### config.mk
export PLATFORM = ihp-sg13g2
export DESIGN_NAME = cpu_sequencer
export DESIGN_NICKNAME = d
export VERILOG_FILES = /design/src/rtl/cpu_pkg.sv /design/src/rtl/cpu_decoder.sv /design/src/rtl/cpu_sequencer.sv
export SDC_FILE = /design/constraint.sdc
export NUM_CORES = 1
export LEC_CHECK = 0
export BUFFER_PORTS_ARGS = -buffer_cell sg13g2_buf_2
export CAP_MARGIN = 20
export CORE_MARGIN = 30
export CORE_UTILIZATION = 54
export DETAILED_ROUTE_END_ITERATION = 10
export PLACE_DENSITY = 0.87
export SLEW_MARGIN = 25
export SYNTH_ARGS = -nofsm -noshare
export SYNTH_HDL_FRONTEND = slang
export SYNTH_SLANG_ARGS = --single-unit
### constraint.sdc
create_clock -name clk -period 1.5 [get_ports clk]
set_input_delay 0 -clock clk [delete_from_list [all_inputs] [get_ports clk]]
set_output_delay 0 -clock clk [all_outputs]
set_load 0.01 [all_outputs]
### src/rtl/cpu_pkg.sv
// Shared opcode, ALU-select and result-source encodings, FSM states and the
// instruction-width derivation for the CPU sequencer and its decoder.
package cpu_pkg;

  localparam logic [3:0] OP_NOP  = 4'h0;
  localparam logic [3:0] OP_ADD  = 4'h1;
  localparam logic [3:0] OP_SUB  = 4'h2;
  localparam logic [3:0] OP_AND  = 4'h3;
  localparam logic [3:0] OP_OR   = 4'h4;
  localparam logic [3:0] OP_XOR  = 4'h5;
  localparam logic [3:0] OP_NOT  = 4'h6;
  localparam logic [3:0] OP_MOV  = 4'h7;
  localparam logic [3:0] OP_LD   = 4'h8;
  localparam logic [3:0] OP_ST   = 4'h9;
  localparam logic [3:0] OP_ADDI = 4'hA;
  localparam logic [3:0] OP_BZ   = 4'hB;
  localparam logic [3:0] OP_JMP  = 4'hC;
  localparam logic [3:0] OP_HALT = 4'hF;

  localparam logic [2:0] FS_ADD = 3'b000;
  localparam logic [2:0] FS_SUB = 3'b001;
  localparam logic [2:0] FS_AND = 3'b010;
  localparam logic [2:0] FS_OR  = 3'b011;
  localparam logic [2:0] FS_XOR = 3'b100;
  localparam logic [2:0] FS_NOT = 3'b101;

  localparam logic [1:0] RS_ALU   = 2'b00;
  localparam logic [1:0] RS_MEM   = 2'b01;
  localparam logic [1:0] RS_PASSA = 2'b10;

  typedef enum logic [1:0] {FETCH, EXEC, MEM, HALT} state_t;

  typedef enum logic [2:0] {
    CLS_NOP, CLS_ALU, CLS_LD, CLS_ST, CLS_BR, CLS_JMP, CLS_HALT, CLS_ILL
  } op_class_t;

  // Opcode nibble plus three register/immediate fields.
  function automatic int instr_w(input int reg_aw);
    return 4 + 3 * reg_aw;
  endfunction

endpackage

### src/rtl/cpu_decoder.sv
// Opcode to ALU select, B-mux, result source and instruction class.
// Purely combinational, zero latency, no handshake.
module cpu_decoder
  import cpu_pkg::*;
#(
  parameter int FS_W = 3
) (
  input  logic [3:0]      opcode,
  output logic [FS_W-1:0] fs,
  output logic            mb,
  output logic [1:0]      result_src,
  output op_class_t       op_class
);

  always_comb begin
    fs         = '0;
    mb         = 1'b0;
    result_src = RS_ALU;
    op_class   = CLS_NOP;
    case (opcode)
      OP_NOP:  op_class = CLS_NOP;
      OP_ADD:  begin fs = FS_W'(FS_ADD); op_class = CLS_ALU; end
      OP_SUB:  begin fs = FS_W'(FS_SUB); op_class = CLS_ALU; end
      OP_AND:  begin fs = FS_W'(FS_AND); op_class = CLS_ALU; end
      OP_OR:   begin fs = FS_W'(FS_OR);  op_class = CLS_ALU; end
      OP_XOR:  begin fs = FS_W'(FS_XOR); op_class = CLS_ALU; end
      OP_NOT:  begin fs = FS_W'(FS_NOT); op_class = CLS_ALU; end
      OP_MOV:  begin result_src = RS_PASSA; op_class = CLS_ALU; end
      OP_LD:   begin result_src = RS_MEM; op_class = CLS_LD; end
      OP_ST:   op_class = CLS_ST;
      OP_ADDI: begin fs = FS_W'(FS_ADD); mb = 1'b1; op_class = CLS_ALU; end
      OP_BZ:   op_class = CLS_BR;
      OP_JMP:  op_class = CLS_JMP;
      OP_HALT: op_class = CLS_HALT;
      default: op_class = CLS_ILL;
    endcase
  end

endmodule

### src/rtl/cpu_sequencer.sv
// Multi-cycle FETCH/EXEC/MEM/HALT controller: 2 cycles per ALU/branch op, 3 per LD/ST,
// stretched by instr_valid (FETCH) and mem_ready (MEM) wait states.
module cpu_sequencer
  import cpu_pkg::*;
#(
  parameter  int REG_AW  = 4,
  parameter  int ROM_AW  = 6,
  parameter  int RAM_AW  = 6,
  parameter  int FS_W    = 3,
  localparam int INSTR_W = instr_w(REG_AW)
) (
  input  logic               clk,
  input  logic               reset,
  input  logic [INSTR_W-1:0] instr,
  input  logic               instr_valid,
  input  logic               mem_ready,
  input  logic               a_zero,
  output logic [ROM_AW-1:0]  pc,
  output logic               rom_en,
  output logic [REG_AW-1:0]  da,
  output logic [REG_AW-1:0]  aa,
  output logic [REG_AW-1:0]  ba,
  output logic [FS_W-1:0]    fs,
  output logic               mb,
  output logic [1:0]         result_src,
  output logic               rw,
  output logic               mw,
  output logic               mem_req,
  output logic               eoe,
  output logic               illegal
);

  localparam int OFF_W = 2 * REG_AW;
  localparam int EXT_W = ROM_AW + OFF_W;

  // JMP takes its target from the low IR bits, so the PC must fit below the opcode.
  if (ROM_AW > INSTR_W - 4 || RAM_AW < 1) begin : g_bad_params
    $error("cpu_sequencer: ROM_AW exceeds JMP field or RAM_AW invalid");
  end

  state_t             state, state_nxt;
  logic [INSTR_W-1:0] ir;
  logic [ROM_AW-1:0]  pc_nxt, pc_inc, pc_br;
  logic               ir_load, set_illegal;
  logic [3:0]         opcode;
  logic [REG_AW-1:0]  ir_da, ir_aa, ir_ba;
  logic [OFF_W-1:0]   br_off;
  logic [FS_W-1:0]    dec_fs;
  logic               dec_mb;
  logic [1:0]         dec_rs;
  op_class_t          op_class;

  assign opcode = ir[INSTR_W-1 -: 4];
  assign ir_da  = ir[3*REG_AW-1:2*REG_AW];
  assign ir_aa  = ir[2*REG_AW-1:REG_AW];
  assign ir_ba  = ir[REG_AW-1:0];
  assign br_off = {ir_da, ir_ba};
  assign pc_inc = pc + ROM_AW'(1);
  assign pc_br  = ROM_AW'(EXT_W'(pc) + {{ROM_AW{br_off[OFF_W-1]}}, br_off});

  cpu_decoder #(.FS_W(FS_W)) u_decoder (
    .opcode     (opcode),
    .fs         (dec_fs),
    .mb         (dec_mb),
    .result_src (dec_rs),
    .op_class   (op_class)
  );

  always_ff @(posedge clk or negedge reset) begin
    if (!reset) begin
      state   <= FETCH;
      pc      <= '0;
      ir      <= '0;
      illegal <= 1'b0;
    end else begin
      state <= state_nxt;
      pc    <= pc_nxt;
      if (ir_load)     ir      <= instr;
      if (set_illegal) illegal <= 1'b1;
    end
  end

  always_comb begin
    state_nxt   = state;
    pc_nxt      = pc;
    ir_load     = 1'b0;
    set_illegal = 1'b0;
    rom_en      = 1'b0;
    rw          = 1'b0;
    mw          = 1'b0;
    mem_req     = 1'b0;
    eoe         = 1'b0;
    da          = '0;
    aa          = '0;
    ba          = '0;
    fs          = '0;
    mb          = 1'b0;
    result_src  = RS_ALU;
    if (state == EXEC || state == MEM) begin
      da         = ir_da;
      aa         = ir_aa;
      ba         = ir_ba;
      fs         = dec_fs;
      mb         = dec_mb;
      result_src = dec_rs;
    end
    case (state)
      FETCH: begin
        // Gated by reset so the ROM is not enabled while reset is held.
        rom_en = reset;
        if (instr_valid) begin
          ir_load   = 1'b1;
          state_nxt = EXEC;
        end
      end
      EXEC: begin
        state_nxt = FETCH;
        case (op_class)
          CLS_NOP:  pc_nxt = pc_inc;
          CLS_ALU:  begin rw = 1'b1; pc_nxt = pc_inc; end
          CLS_ILL:  begin set_illegal = 1'b1; pc_nxt = pc_inc; end
          CLS_BR:   pc_nxt = a_zero ? pc_br : pc_inc;
          CLS_JMP:  pc_nxt = ir[ROM_AW-1:0];
          CLS_LD:   state_nxt = MEM;
          CLS_ST:   state_nxt = MEM;
          CLS_HALT: state_nxt = HALT;
        endcase
      end
      MEM: begin
        mem_req = 1'b1;
        mw      = (op_class == CLS_ST);
        if (mem_ready) begin
          rw        = (op_class == CLS_LD);
          pc_nxt    = pc_inc;
          state_nxt = FETCH;
        end
      end
      HALT: eoe = 1'b1;
    endcase
  end

endmodule

### Word-level counts from Yosys, hierarchy flattened

Index checks and enable logic that the tools add are counted.

| operators by class | value |
|---|---|
| add/sub/neg operators | 2 |
| eq/ne operators | 26 |
| multiplexer cells | 29 |
| reduce and logical (&&, ||, !) cells | 11 |

Operators by type and width:

| kind | number |
|---|---|
| $eq A4 B4 Y1 const B | 6 |
| $pmux W3 S7 | 1 |
| $pmux W6 S3 | 1 |
| $eq A4 B3 Y1 const B | 4 |
| $pmux W3 S5 | 1 |
| $eq A3 B3 Y1 const B | 4 |
| $mux W1 | 12 |
| $mux W4 | 3 |
| $mux W6 | 2 |
| $pmux W6 S2 | 1 |
| $eq A4 B2 Y1 const B | 2 |
| $pmux W2 S2 | 2 |
| $reduce_or A8 Y1 | 1 |
| $add A6 B1 Y6 const B | 1 |
| $add A6 B6 Y6 | 1 |
| $eq A3 B2 Y1 const B | 2 |
| $mux W2 | 3 |
| $pmux W2 S3 | 1 |
| $reduce_and A3 Y1 | 2 |
| $eq A2 B2 Y1 const B | 2 |
| $eq A4 B1 Y1 const B | 1 |
| $logic_not A4 Y1 | 1 |
| $ne A2 B2 Y1 const B | 2 |
| $ne A4 B2 Y1 const B | 1 |
| 11 further kinds | 11 |

| word-level totals | value |
|---|---|
| bits in registers | 25 |
| bits of input ports | 21 |

### Depth between registers and ports, before layout

Gate-level depths: netlist (run 1).

| logic depth | value |
|---|---|
| depth after elaboration | 7 |
| mapped depth | 9 |
| gate-level depth less buffers | 8 |

### By module

A second synthesis (run 1) with hierarchy kept.

| unflattened totals | value |
|---|---|
| cells, all modules | 205 |
| area, all modules | 3116.9 sq um |

Modules (own cells, without submodules):

| module | times used | cells each | area an instance (sq um) | sequential area each (sq um) |
|---|---|---|---|---|
| cpu_sequencer | 1 | 185 | 2921.0 | 1224.7 |
| cpu_decoder | 1 | 20 | 195.9 | 0.0 |

### Least setup slack after synthesis (run 1)

No wires, ideal clock.

| timing | value |
|---|---|
| path type | reg-to-reg |
| start point | reg pc[3] |
| end point | reg pc[5] |
| setup time | 125 ps |
| arrival | 945 ps |
| setup slack | 429 ps |
| cell stages (with the launch flop) | 8 |
| period minus slack after synthesis | 1071 ps |
| cell sequence | dfrbpq_1 > buf_1 > nand4_1 > nor2_1 > xnor2_1 > a221oi_1 > nor2b_1 > a22oi_1 |

| on the way | value |
|---|---|
| word-level cells in the longest chain between the ends | 4 |

Ends and longest elaborated chain:

| item | RTL line | source |
|---|---|---|
| start: declaration | cpu_sequencer.sv:18 | `output logic [ROM_AW-1:0] pc,` |
| start signal: assignment | cpu_sequencer.sv:77 | `pc <= pc_nxt;` |
| $add A6 B1 Y6 / $add A6 B6 Y6 (equally long branches) | cpu_sequencer.sv:58, cpu_sequencer.sv:59 |  |
| $mux W6 | cpu_sequencer.sv:122 | `CLS_BR: pc_nxt = a_zero ? pc_br : pc_inc;` |
| $pmux W6 S3 | cpu_sequencer.sv:118 | `case (op_class)` |
| $pmux W6 S2 (*) | cpu_sequencer.sv:107 | `case (state)` |

Mark *: on every way between the ends. The rest lies on a longest branch, timed or not. The select of a mux whose other input is x is not followed.
A chain may end at the register's enable or synchronous reset.

### Worst setup path after layout (run 1)

| timing | value |
|---|---|
| start point | reg ir[13] |
| end point | reg pc[1] |

| on the way | value |
|---|---|
| word-level cells in the longest chain between the ends | 7 |

Ends and longest elaborated chain:

| item | RTL line | source |
|---|---|---|
| start: declaration | cpu_sequencer.sv:42 | `logic [INSTR_W-1:0] ir;` |
| start signal: assignment | cpu_sequencer.sv:78 | `if (ir_load) ir <= instr;` |
| $eq A4 B1 Y1 (tied with other cells) | cpu_decoder.sv:20 | `case (opcode)` |
| $reduce_or A8 Y1 (no source line) | n/a |  |
| $pmux W3 S7 (*) | cpu_decoder.sv:20 |  |
| $eq A3 B3 Y1 (tied with other cells) | cpu_sequencer.sv:118 |  |
| $reduce_or A3 Y1 (no source line) | n/a |  |
| $pmux W6 S3 / $ne A4 B2 Y1 (equally long branches) | n/a |  |
| $pmux W6 S2 / $reduce_and A3 Y1 (equally long branches) | n/a |  |

Mark *: on every way between the ends. The rest lies on a longest branch, timed or not.

==> impl_metrics.ini, run 1 <==
[grt]
grt_max_degree = 9
grt_pass1_wl_microns = 11000
grt_antenna_before_repair = 0
grt_pass1_vias = 1749
overflow = 0
grt_use_total_pct = 5.36

[synth]
syn_avg_cell_area_sq_um = 14.9
syn_inst = 211
yosys_warnings = 1
synth_seq_cells = 25
syn_nets = 232
seq_area_frac_synth_pct = 38.9
synth_area_sq_mm = 0.00315
synth_cell_type_count = 34
synth_ff_type = dfrbpq_1

[floorplan]
ios = 51
die-area_sq_mm = 0.0186
fp.dieW_microns = 136
die_h_microns = 136
start_util_pct = 54.9
tap_cells = 0
fp-row-count = 20
coreArea_sq_mm = 0.00573

[routing]
wl_metal3_microns = 3030
drt_wl_total_microns = 7020
drc = 0
ant_nets = 0
num_vias = 1719
drt_pass1_iterations = 4
via_per_inst = 5.93
wl_per_cell_microns = 24.2
metal2_length_microns = 3800
wl_metal4_microns = 195
drtIter0Drc = 86

[placement]
dp_hpwl_microns = 5690
gp_congestion = 0.501
portBuffers = 50

[cells_and_area]
multi_input_area_sq_mm = 0.00163
fill_cells = 289
final_nets = 310
final_common_cell = buf_2
final_cell_mix = 50 x buf_2, 25 x dfrbpq_1, 21 x o21ai_1
antenna_cells = 0
final_util_pct = 67.7
area_growth_pct = 23.3
regArea_sq_mm = 0.00122
drive_gt1_share_pct = 21.0

[pwr]
p_comb_share_pct = 48.8
ir_drop_uv = 18700
p_sw_share_pct = 37.1
power_frac_clock_pct = 7.6
intPower_mw = 2.31
cellLeakagePower_nw = 140
p_seq_share_pct = 43.6
p_switching_mw = 1.36
cellPowerDensity_mw_per_mm2 = 947

[worst_setup_path]
startpoint_type = flip-flop
crit_path_cell_trace = nand3_1 > a221oi_1 > buf_1 > a21oi_1 > nor2_2 > a221oi_1 > o21ai_1
cp_slowest_stage_delay_ns = 0.26
criticalPathCategory = flip-flop to flip-flop
regToRegSetupSlack_ns = 0.26
critical_path_required_ns = 1.56
crit_top_cell = a221oi_1
crit_slowest_cell = dfrbpq_1
crit_path_end_kind = flip-flop
crit_arrival_ns = 1.30
cp_max_fo = 8

[timing]
rsz0062_at_grt = no
min_period_ns = 1.24
fin_crit_sh_pct = 82.4
finalHoldViolCount = 0
setup_violations = 0
max-slew-margin-rel_pct = 90.5
drv_slew = 0
fmax_mhz = 809
worst_slew_pin_slew_ns = 0.238
skew_ns = 0.00599
tns_ns = 0
drv_fanout = 0

[clock_network]
path_clk_slew_ns = 0.05
numClockSinks = 25
cts_buffer_depth = 2
cts_buffers = 5
cts_tree = built
cts-root-buf = buf_4
cts_resized = 0
clk_latency_ns = 0.20
htree_levels = 2

[status]
status = completed

[hold_path]
hold_path.class = primary input to flip-flop

[job]
drv_cap = 0
worst max-delay path, delay by kind of cell, from the launching register on:
family	cells	cell delay (ns)
AND/OR/NAND/NOR	2	0.27
AO/OA/AOI/OAI	4	0.39
flip-flops	1	0.26
buffers and inverters	1	0.18
power by group through the flow:
stage	Clock [mW]	Combinational [mW]	Sequential (mW)
after floorplan	0	1.40	1.54
after global placement	0	1.75	1.60
after detailed placement	0	1.78	1.62
after CTS	0.284	1.81	1.61
after global routing	0.305	2.01	1.64
final	0.279	1.79	1.60
kinds of logic (layout without fill, tap and decap cells):
| kind of cell | Yosys count | in the layout | synth area share (%) |
|---|---|---|---|
| simple gates | 89 | 89 | 25.4 |
| xor+xnor | 10 | 10 | 4.61 |
| flops | 25 | 25 | 38.9 |
| buf+inv | 29 | 108 | 9.11 |
| compound gates | 47 | 47 | 15.5 |
| mux | 11 | 11 | 6.40 |
metrics by stage:
step | instances | area, sq um | hold WS, ns | worst slack (ns) | power [mW]
after floorplan | 211 | 3150 | 0.0707 | 0.429 | 2.94
after global placement | 267 | 3550 | 0.159 | 0.325 | 3.35
after detailed placement | 267 | 3550 | 0.164 | 0.281 | 3.40
after CTS | 288 | 3850 | 0.00229 | 0.265 | 3.70
after global routing | 290 | 3880 | 0.000303 | 0.149 | 3.95
final | 290 | 3880 | 0.0118 | 0.264 | 3.67
flip-flops by register name, summed over array words and instances, names as in the netlist:
register  cells
ir           16
pc            6
state         2
illegal       1
area by class of cell:
type                            instances  share of cell area [%]
Multi-Input combinational cell        157                    42.1
Sequential cell                        25                    31.6
Timing Repair Buffer                   85                    21.7
Inverter                               15                    2.25
Clock buffer                            5                    1.87
Clock inverter                          3                   0.421
synth_stat cells (all sizes together), types with 3 or more instances:
cell    number  area share, %
dfrbpq      25             39
o21ai       21            6.1
nand2       17            4.0
nor2        17            4.0
inv         15            2.8
buf         14            6.3
and2        12            3.5
mux2        11            6.4
nand3       11            3.2
a21oi       10            2.9
xnor2        8            3.7
a221oi       7            3.2
nand2b       7            2.0
nor3         7            2.2
a22oi        5            1.7
a21o         4            1.6
nand4        4            1.4
nor4         4            1.4
nand3b       3            1.2
worst paths after layout:
path | startpoint | depth (start not counted) | to
worst max-delay path | ir[13]$_DFFE_PN0P_ | 7 | pc[1]$_DFFE_PN0P_
worst min-delay path | instr[11] | 2 | ir[11]$_DFFE_PN0P_
worst max register to register | ir[13]$_DFFE_PN0P_ | 7 | pc[1]$_DFFE_PN0P_
worst min register to register | illegal$_DFFE_PN0P_ | 2 | illegal$_DFFE_PN0P_
max in group asynchronous | reset | 3 | pc[1]$_DFFE_PN0P_
min in group asynchronous | reset | 1 | ir[6]$_DFFE_PN0P_
timing repair:
item / 4_1_cts / 5_1_grt
setup buffers: 0 / 0
hold buffers: 13 / 2
hold endpoints to repair: 13 / 2
layer usage:
metal | GRT usage (%) | up-vias | share of wire [%]
Metal1 | - | 910 | -
Metal3 | 8.38 | 37 | 43
Metal2 | 13.5 | 772 | 54
Metal4 | 0.153 | 0 | 2.8
Metal5 | 0 | - | 0
Note: power is estimated with default switching activity, not from simulation.
==> inputs of run 2 (changes only) <==
--- a/config.mk
+++ b/config.mk
@@ -5,10 +5,11 @@
 export SDC_FILE = /design/constraint.sdc
 export NUM_CORES = 1
 export LEC_CHECK = 0
+export ABC_AREA = 1
 export BUFFER_PORTS_ARGS = -buffer_cell sg13g2_buf_2
 export CAP_MARGIN = 20
 export CORE_MARGIN = 30
-export CORE_UTILIZATION = 54
+export CORE_UTILIZATION = 52
 export DETAILED_ROUTE_END_ITERATION = 10
 export PLACE_DENSITY = 0.87
 export SLEW_MARGIN = 25
==> constraint.sdc (replaced) <==
create_clock -name clk -period 1.15 [get_ports clk]
set_input_delay 0 -clock clk [delete_from_list [all_inputs] [get_ports clk]]
set_output_delay 0 -clock clk [all_outputs]
set_load 0.01 [all_outputs]
==> run 2 against run 1 <==
Net effect: the flow now finishes with violations (setup timing); clock skew rose by 0.0012 ns; utilization rose by 7.9 points; sequential share of layout area decreased by 0.17 points; final area is 1.4% higher; global-route usage rose by 0.46 points; clock power rose by 28%.
==> impl_metrics.ini, run 2 <==
[routing]
drt_pass1_iterations = 4
num_vias = 1678
wl_per_cell_microns = 23.6
via_per_inst = 5.41
ant_nets = 0
drtIter0Drc = 105
drc = 0
drt_wl_total_microns = 7330

[synth]
synth_area_sq_mm = 0.00276
netlist.area_leader.share_pct = 44.3
netlist_top_cells_area = dfrbpq_1 44%, nand2_1 9.5%, nor2_1 6.6%, a21oi_1 5.9%, mux2_1 5.9%
synth_seq_cells = 25
synth_ff_type = dfrbpq_1
synth_top_area_cell = dfrbpq_1
synth_cell_type_count = 24
yosys-top-cells-count = 36 x nand2_1, 25 x dfrbpq_1, 25 x nor2_1
syn_nets = 218
seq_area_frac_synth_pct = 44.3
yosys_warnings = 1
syn_inst = 197
syn_avg_cell_area_sq_um = 14.0
yosysMostFrequentCell = nand2_1

[worst_setup_path]
crit_arrival_ns = 1.24
reg2reg_depth = 10
criticalPathCategory = flip-flop to flip-flop
crit_top_cell = nor2_2
rr_startpoint = ir[13]$_DFFE_PN0P_
crit_path_end_kind = flip-flop
r2r-end = pc[4]$_DFFE_PN0P_
startpoint_type = flip-flop
cp_slowest_stage_delay_ns = 0.21
regToRegSetupSlack_ns = -0.008
critical_path_required_ns = 1.23
cp_max_fo = 7
cp_num_buf_inv = 2
cp_top_family = simple AND/OR/NAND/NOR gates
crit_path_cell_trace = inv_2 > nor2_2 > nor2_2 > o21ai_1 > nor2_1 > nand3_1 > nand2_2 > buf_2 > nor2_2 > a22oi_1
crit_slowest_cell = dfrbpq_2

[floorplan]
fp.dieW_microns = 133
start_util_pct = 53.1
coreArea_sq_mm = 0.00521
fp-row-count = 19
ios = 51
die-area_sq_mm = 0.0177
die_h_microns = 133
tap_cells = 0

[grt]
grt_pass1_wl_microns = 11300
grt_use_total_pct = 5.82
grt_pass1_vias = 1711
grt_antenna_before_repair = 0
grt_max_degree = 9
overflow = 0

[cells_and_area]
top_regs = ir: 16 flops, pc: 6 flops, state: 2 flops
area_growth_pct = 42.4
final_cell_mix = 57 x buf_2, 35 x buf_1, 28 x nand2_1
largest_reg_flops = 16
final_util_pct = 75.6
instances_no_fill = 310
stdcell_area_sq_mm = 0.00394
top_register = ir
antenna_cells = 0
final_nets = 330
final_common_cell = buf_2
drive_gt1_share_pct = 30.3

[clock_network]
htree_levels = 2
cts_tree = built
cts_buffers = 5
cts_buffer_depth = 2
path_clk_slew_ns = 0.05
numClockSinks = 25
cts-root-buf = buf_4
clk_latency_ns = 0.20

[timing]
finalHoldViolCount = 0
drv_fanout = 0
drv_slew = 0
skew_ns = 0.00717
timing.final.ws_setup_ns = -0.00778
setup_violations = 5
worst_slew_pin_slew_ns = 0.220
fmax_mhz = 864
max-slew-margin-rel_pct = 91.2
min_period_ns = 1.16
rsz0062_at_grt = yes
fin_crit_sh_pct = 101

[pwr]
cellLeakagePower_nw = 108
ir_drop_uv = 4640
totalPowerFinal_mw = 1.54
cellPowerDensity_mw_per_mm2 = 391

[hold_path]
hold_start = instr[9]
hold_depth = 2
hold_end = ir[9]$_DFFE_PN0P_
hold_path.class = primary input to flip-flop

[status]
violations = setup timing
status = finished, violations left

[placement]
placed_area_sq_mm = 0.00338
place_ws_ns = -0.0261
place_inst = 267
gp_congestion = 0.544
portBuffers = 50
dp_hpwl_microns = 5560

[job]
drv_cap = 0
[run 2: changes by cell type in the layout (fill, tap and decap cells not counted), sizes merged, moves of 5 or more]
cell / change
a21oi: +8
a221oi: -5
and2: -9
buf: +23
inv: +7
nand2: +20
nor2: +12
nor2b: +7
o21ai: -11
xnor2: -8
xor2: +5
[run 2: layout make-up]
type,instances,area [sq um]
multi-input cells,147,1440
repair buffers,108,1040
fillers,240,1270
clock inverters,3,16.3
flip-flops and latches,25,1240
inverters,22,129
clock buffers,5,72.6
[run 2: where the power goes]
part | internal (mW) | switching [mW]
clock network | 0.169 | 0.188
registers | 1.11 | 0
logic | 0.0465 | 0.0235
[run 2: worst max path at each step]
stage | startpoint | end | slack (ns) | depth (start not counted)
after floorplan | pc[0]$_DFFE_PN0P_ | pc[5]$_DFFE_PN0P_ | 0.12 | 10
after global placement | ir[12]$_DFFE_PN0P_ | pc[5]$_DFFE_PN0P_ | 0.02 | 9
after detailed placement | ir[13]$_DFFE_PN0P_ | pc[3]$_DFFE_PN0P_ | -0.03 | 9
after CTS | pc[1]$_DFFE_PN0P_ | pc[5]$_DFFE_PN0P_ | 0.006 | 11
after global routing | ir[13]$_DFFE_PN0P_ | pc[0]$_DFFE_PN0P_ | -0.12 | 10
final | ir[13]$_DFFE_PN0P_ | pc[4]$_DFFE_PN0P_ | -0.008 | 10
[run 2: cells by family after synthesis]
| family | after synthesis | share of synthesized area (%) |
|---|---|---|
| and+or+nand+nor | 100 | 30.2 |
| AOI/OAI and AO/OA | 31 | 10.6 |
| DFF | 25 | 44.3 |
| buffers and inverters | 25 | 5.25 |
| muxes | 9 | 5.91 |
| xor gates and xnor gates | 7 | 3.68 |
[run 2: per-stage QoR]
step | TNS (ns) | hold slack [ns]
floorplan | 0 | 0.0755
global placement | 0 | 0.176
detailed placement | -0.109 | 0.177
CTS | 0 | 0.00483
global route | -0.707 | 0.00407
finish | -0.0248 | 0.0103
[run 2: metal layers]
metal | track usage [%] | vias to the layer above | share of wire [%] | wire [microns]
Metal4 | 0 | 0 | 2.1 | 157
Metal2 | 15.4 | 747 | 57 | 4180
Metal1 | - | 889 | - | -
Metal3 | 8.70 | 42 | 41 | 2990
Metal5 | 0 | - | 0 | 0
[run 2: worst register-to-register path, stage by stage, from the launching register on]
cell and delay, ns:
dfrbpq_2 0.21, inv_2 0.04, nor2_2 0.09, nor2_2 0.07, o21ai_1 0.16, nor2_1 0.06, nand3_1 0.07, nand2_2 0.13
buf_2 0.12, nor2_2 0.04, a22oi_1 0.05
[run 2: what timing repair did]
action / 4_1_cts / 5_1_grt
setup buffers: 18 / 5
hold buffers: 15 / 0
pin swaps: 9 / 14
gates resized for setup: 11 / 17
endpoints found under the hold margin: 15 / 0
endpoints found under the setup margin: 20 / 24
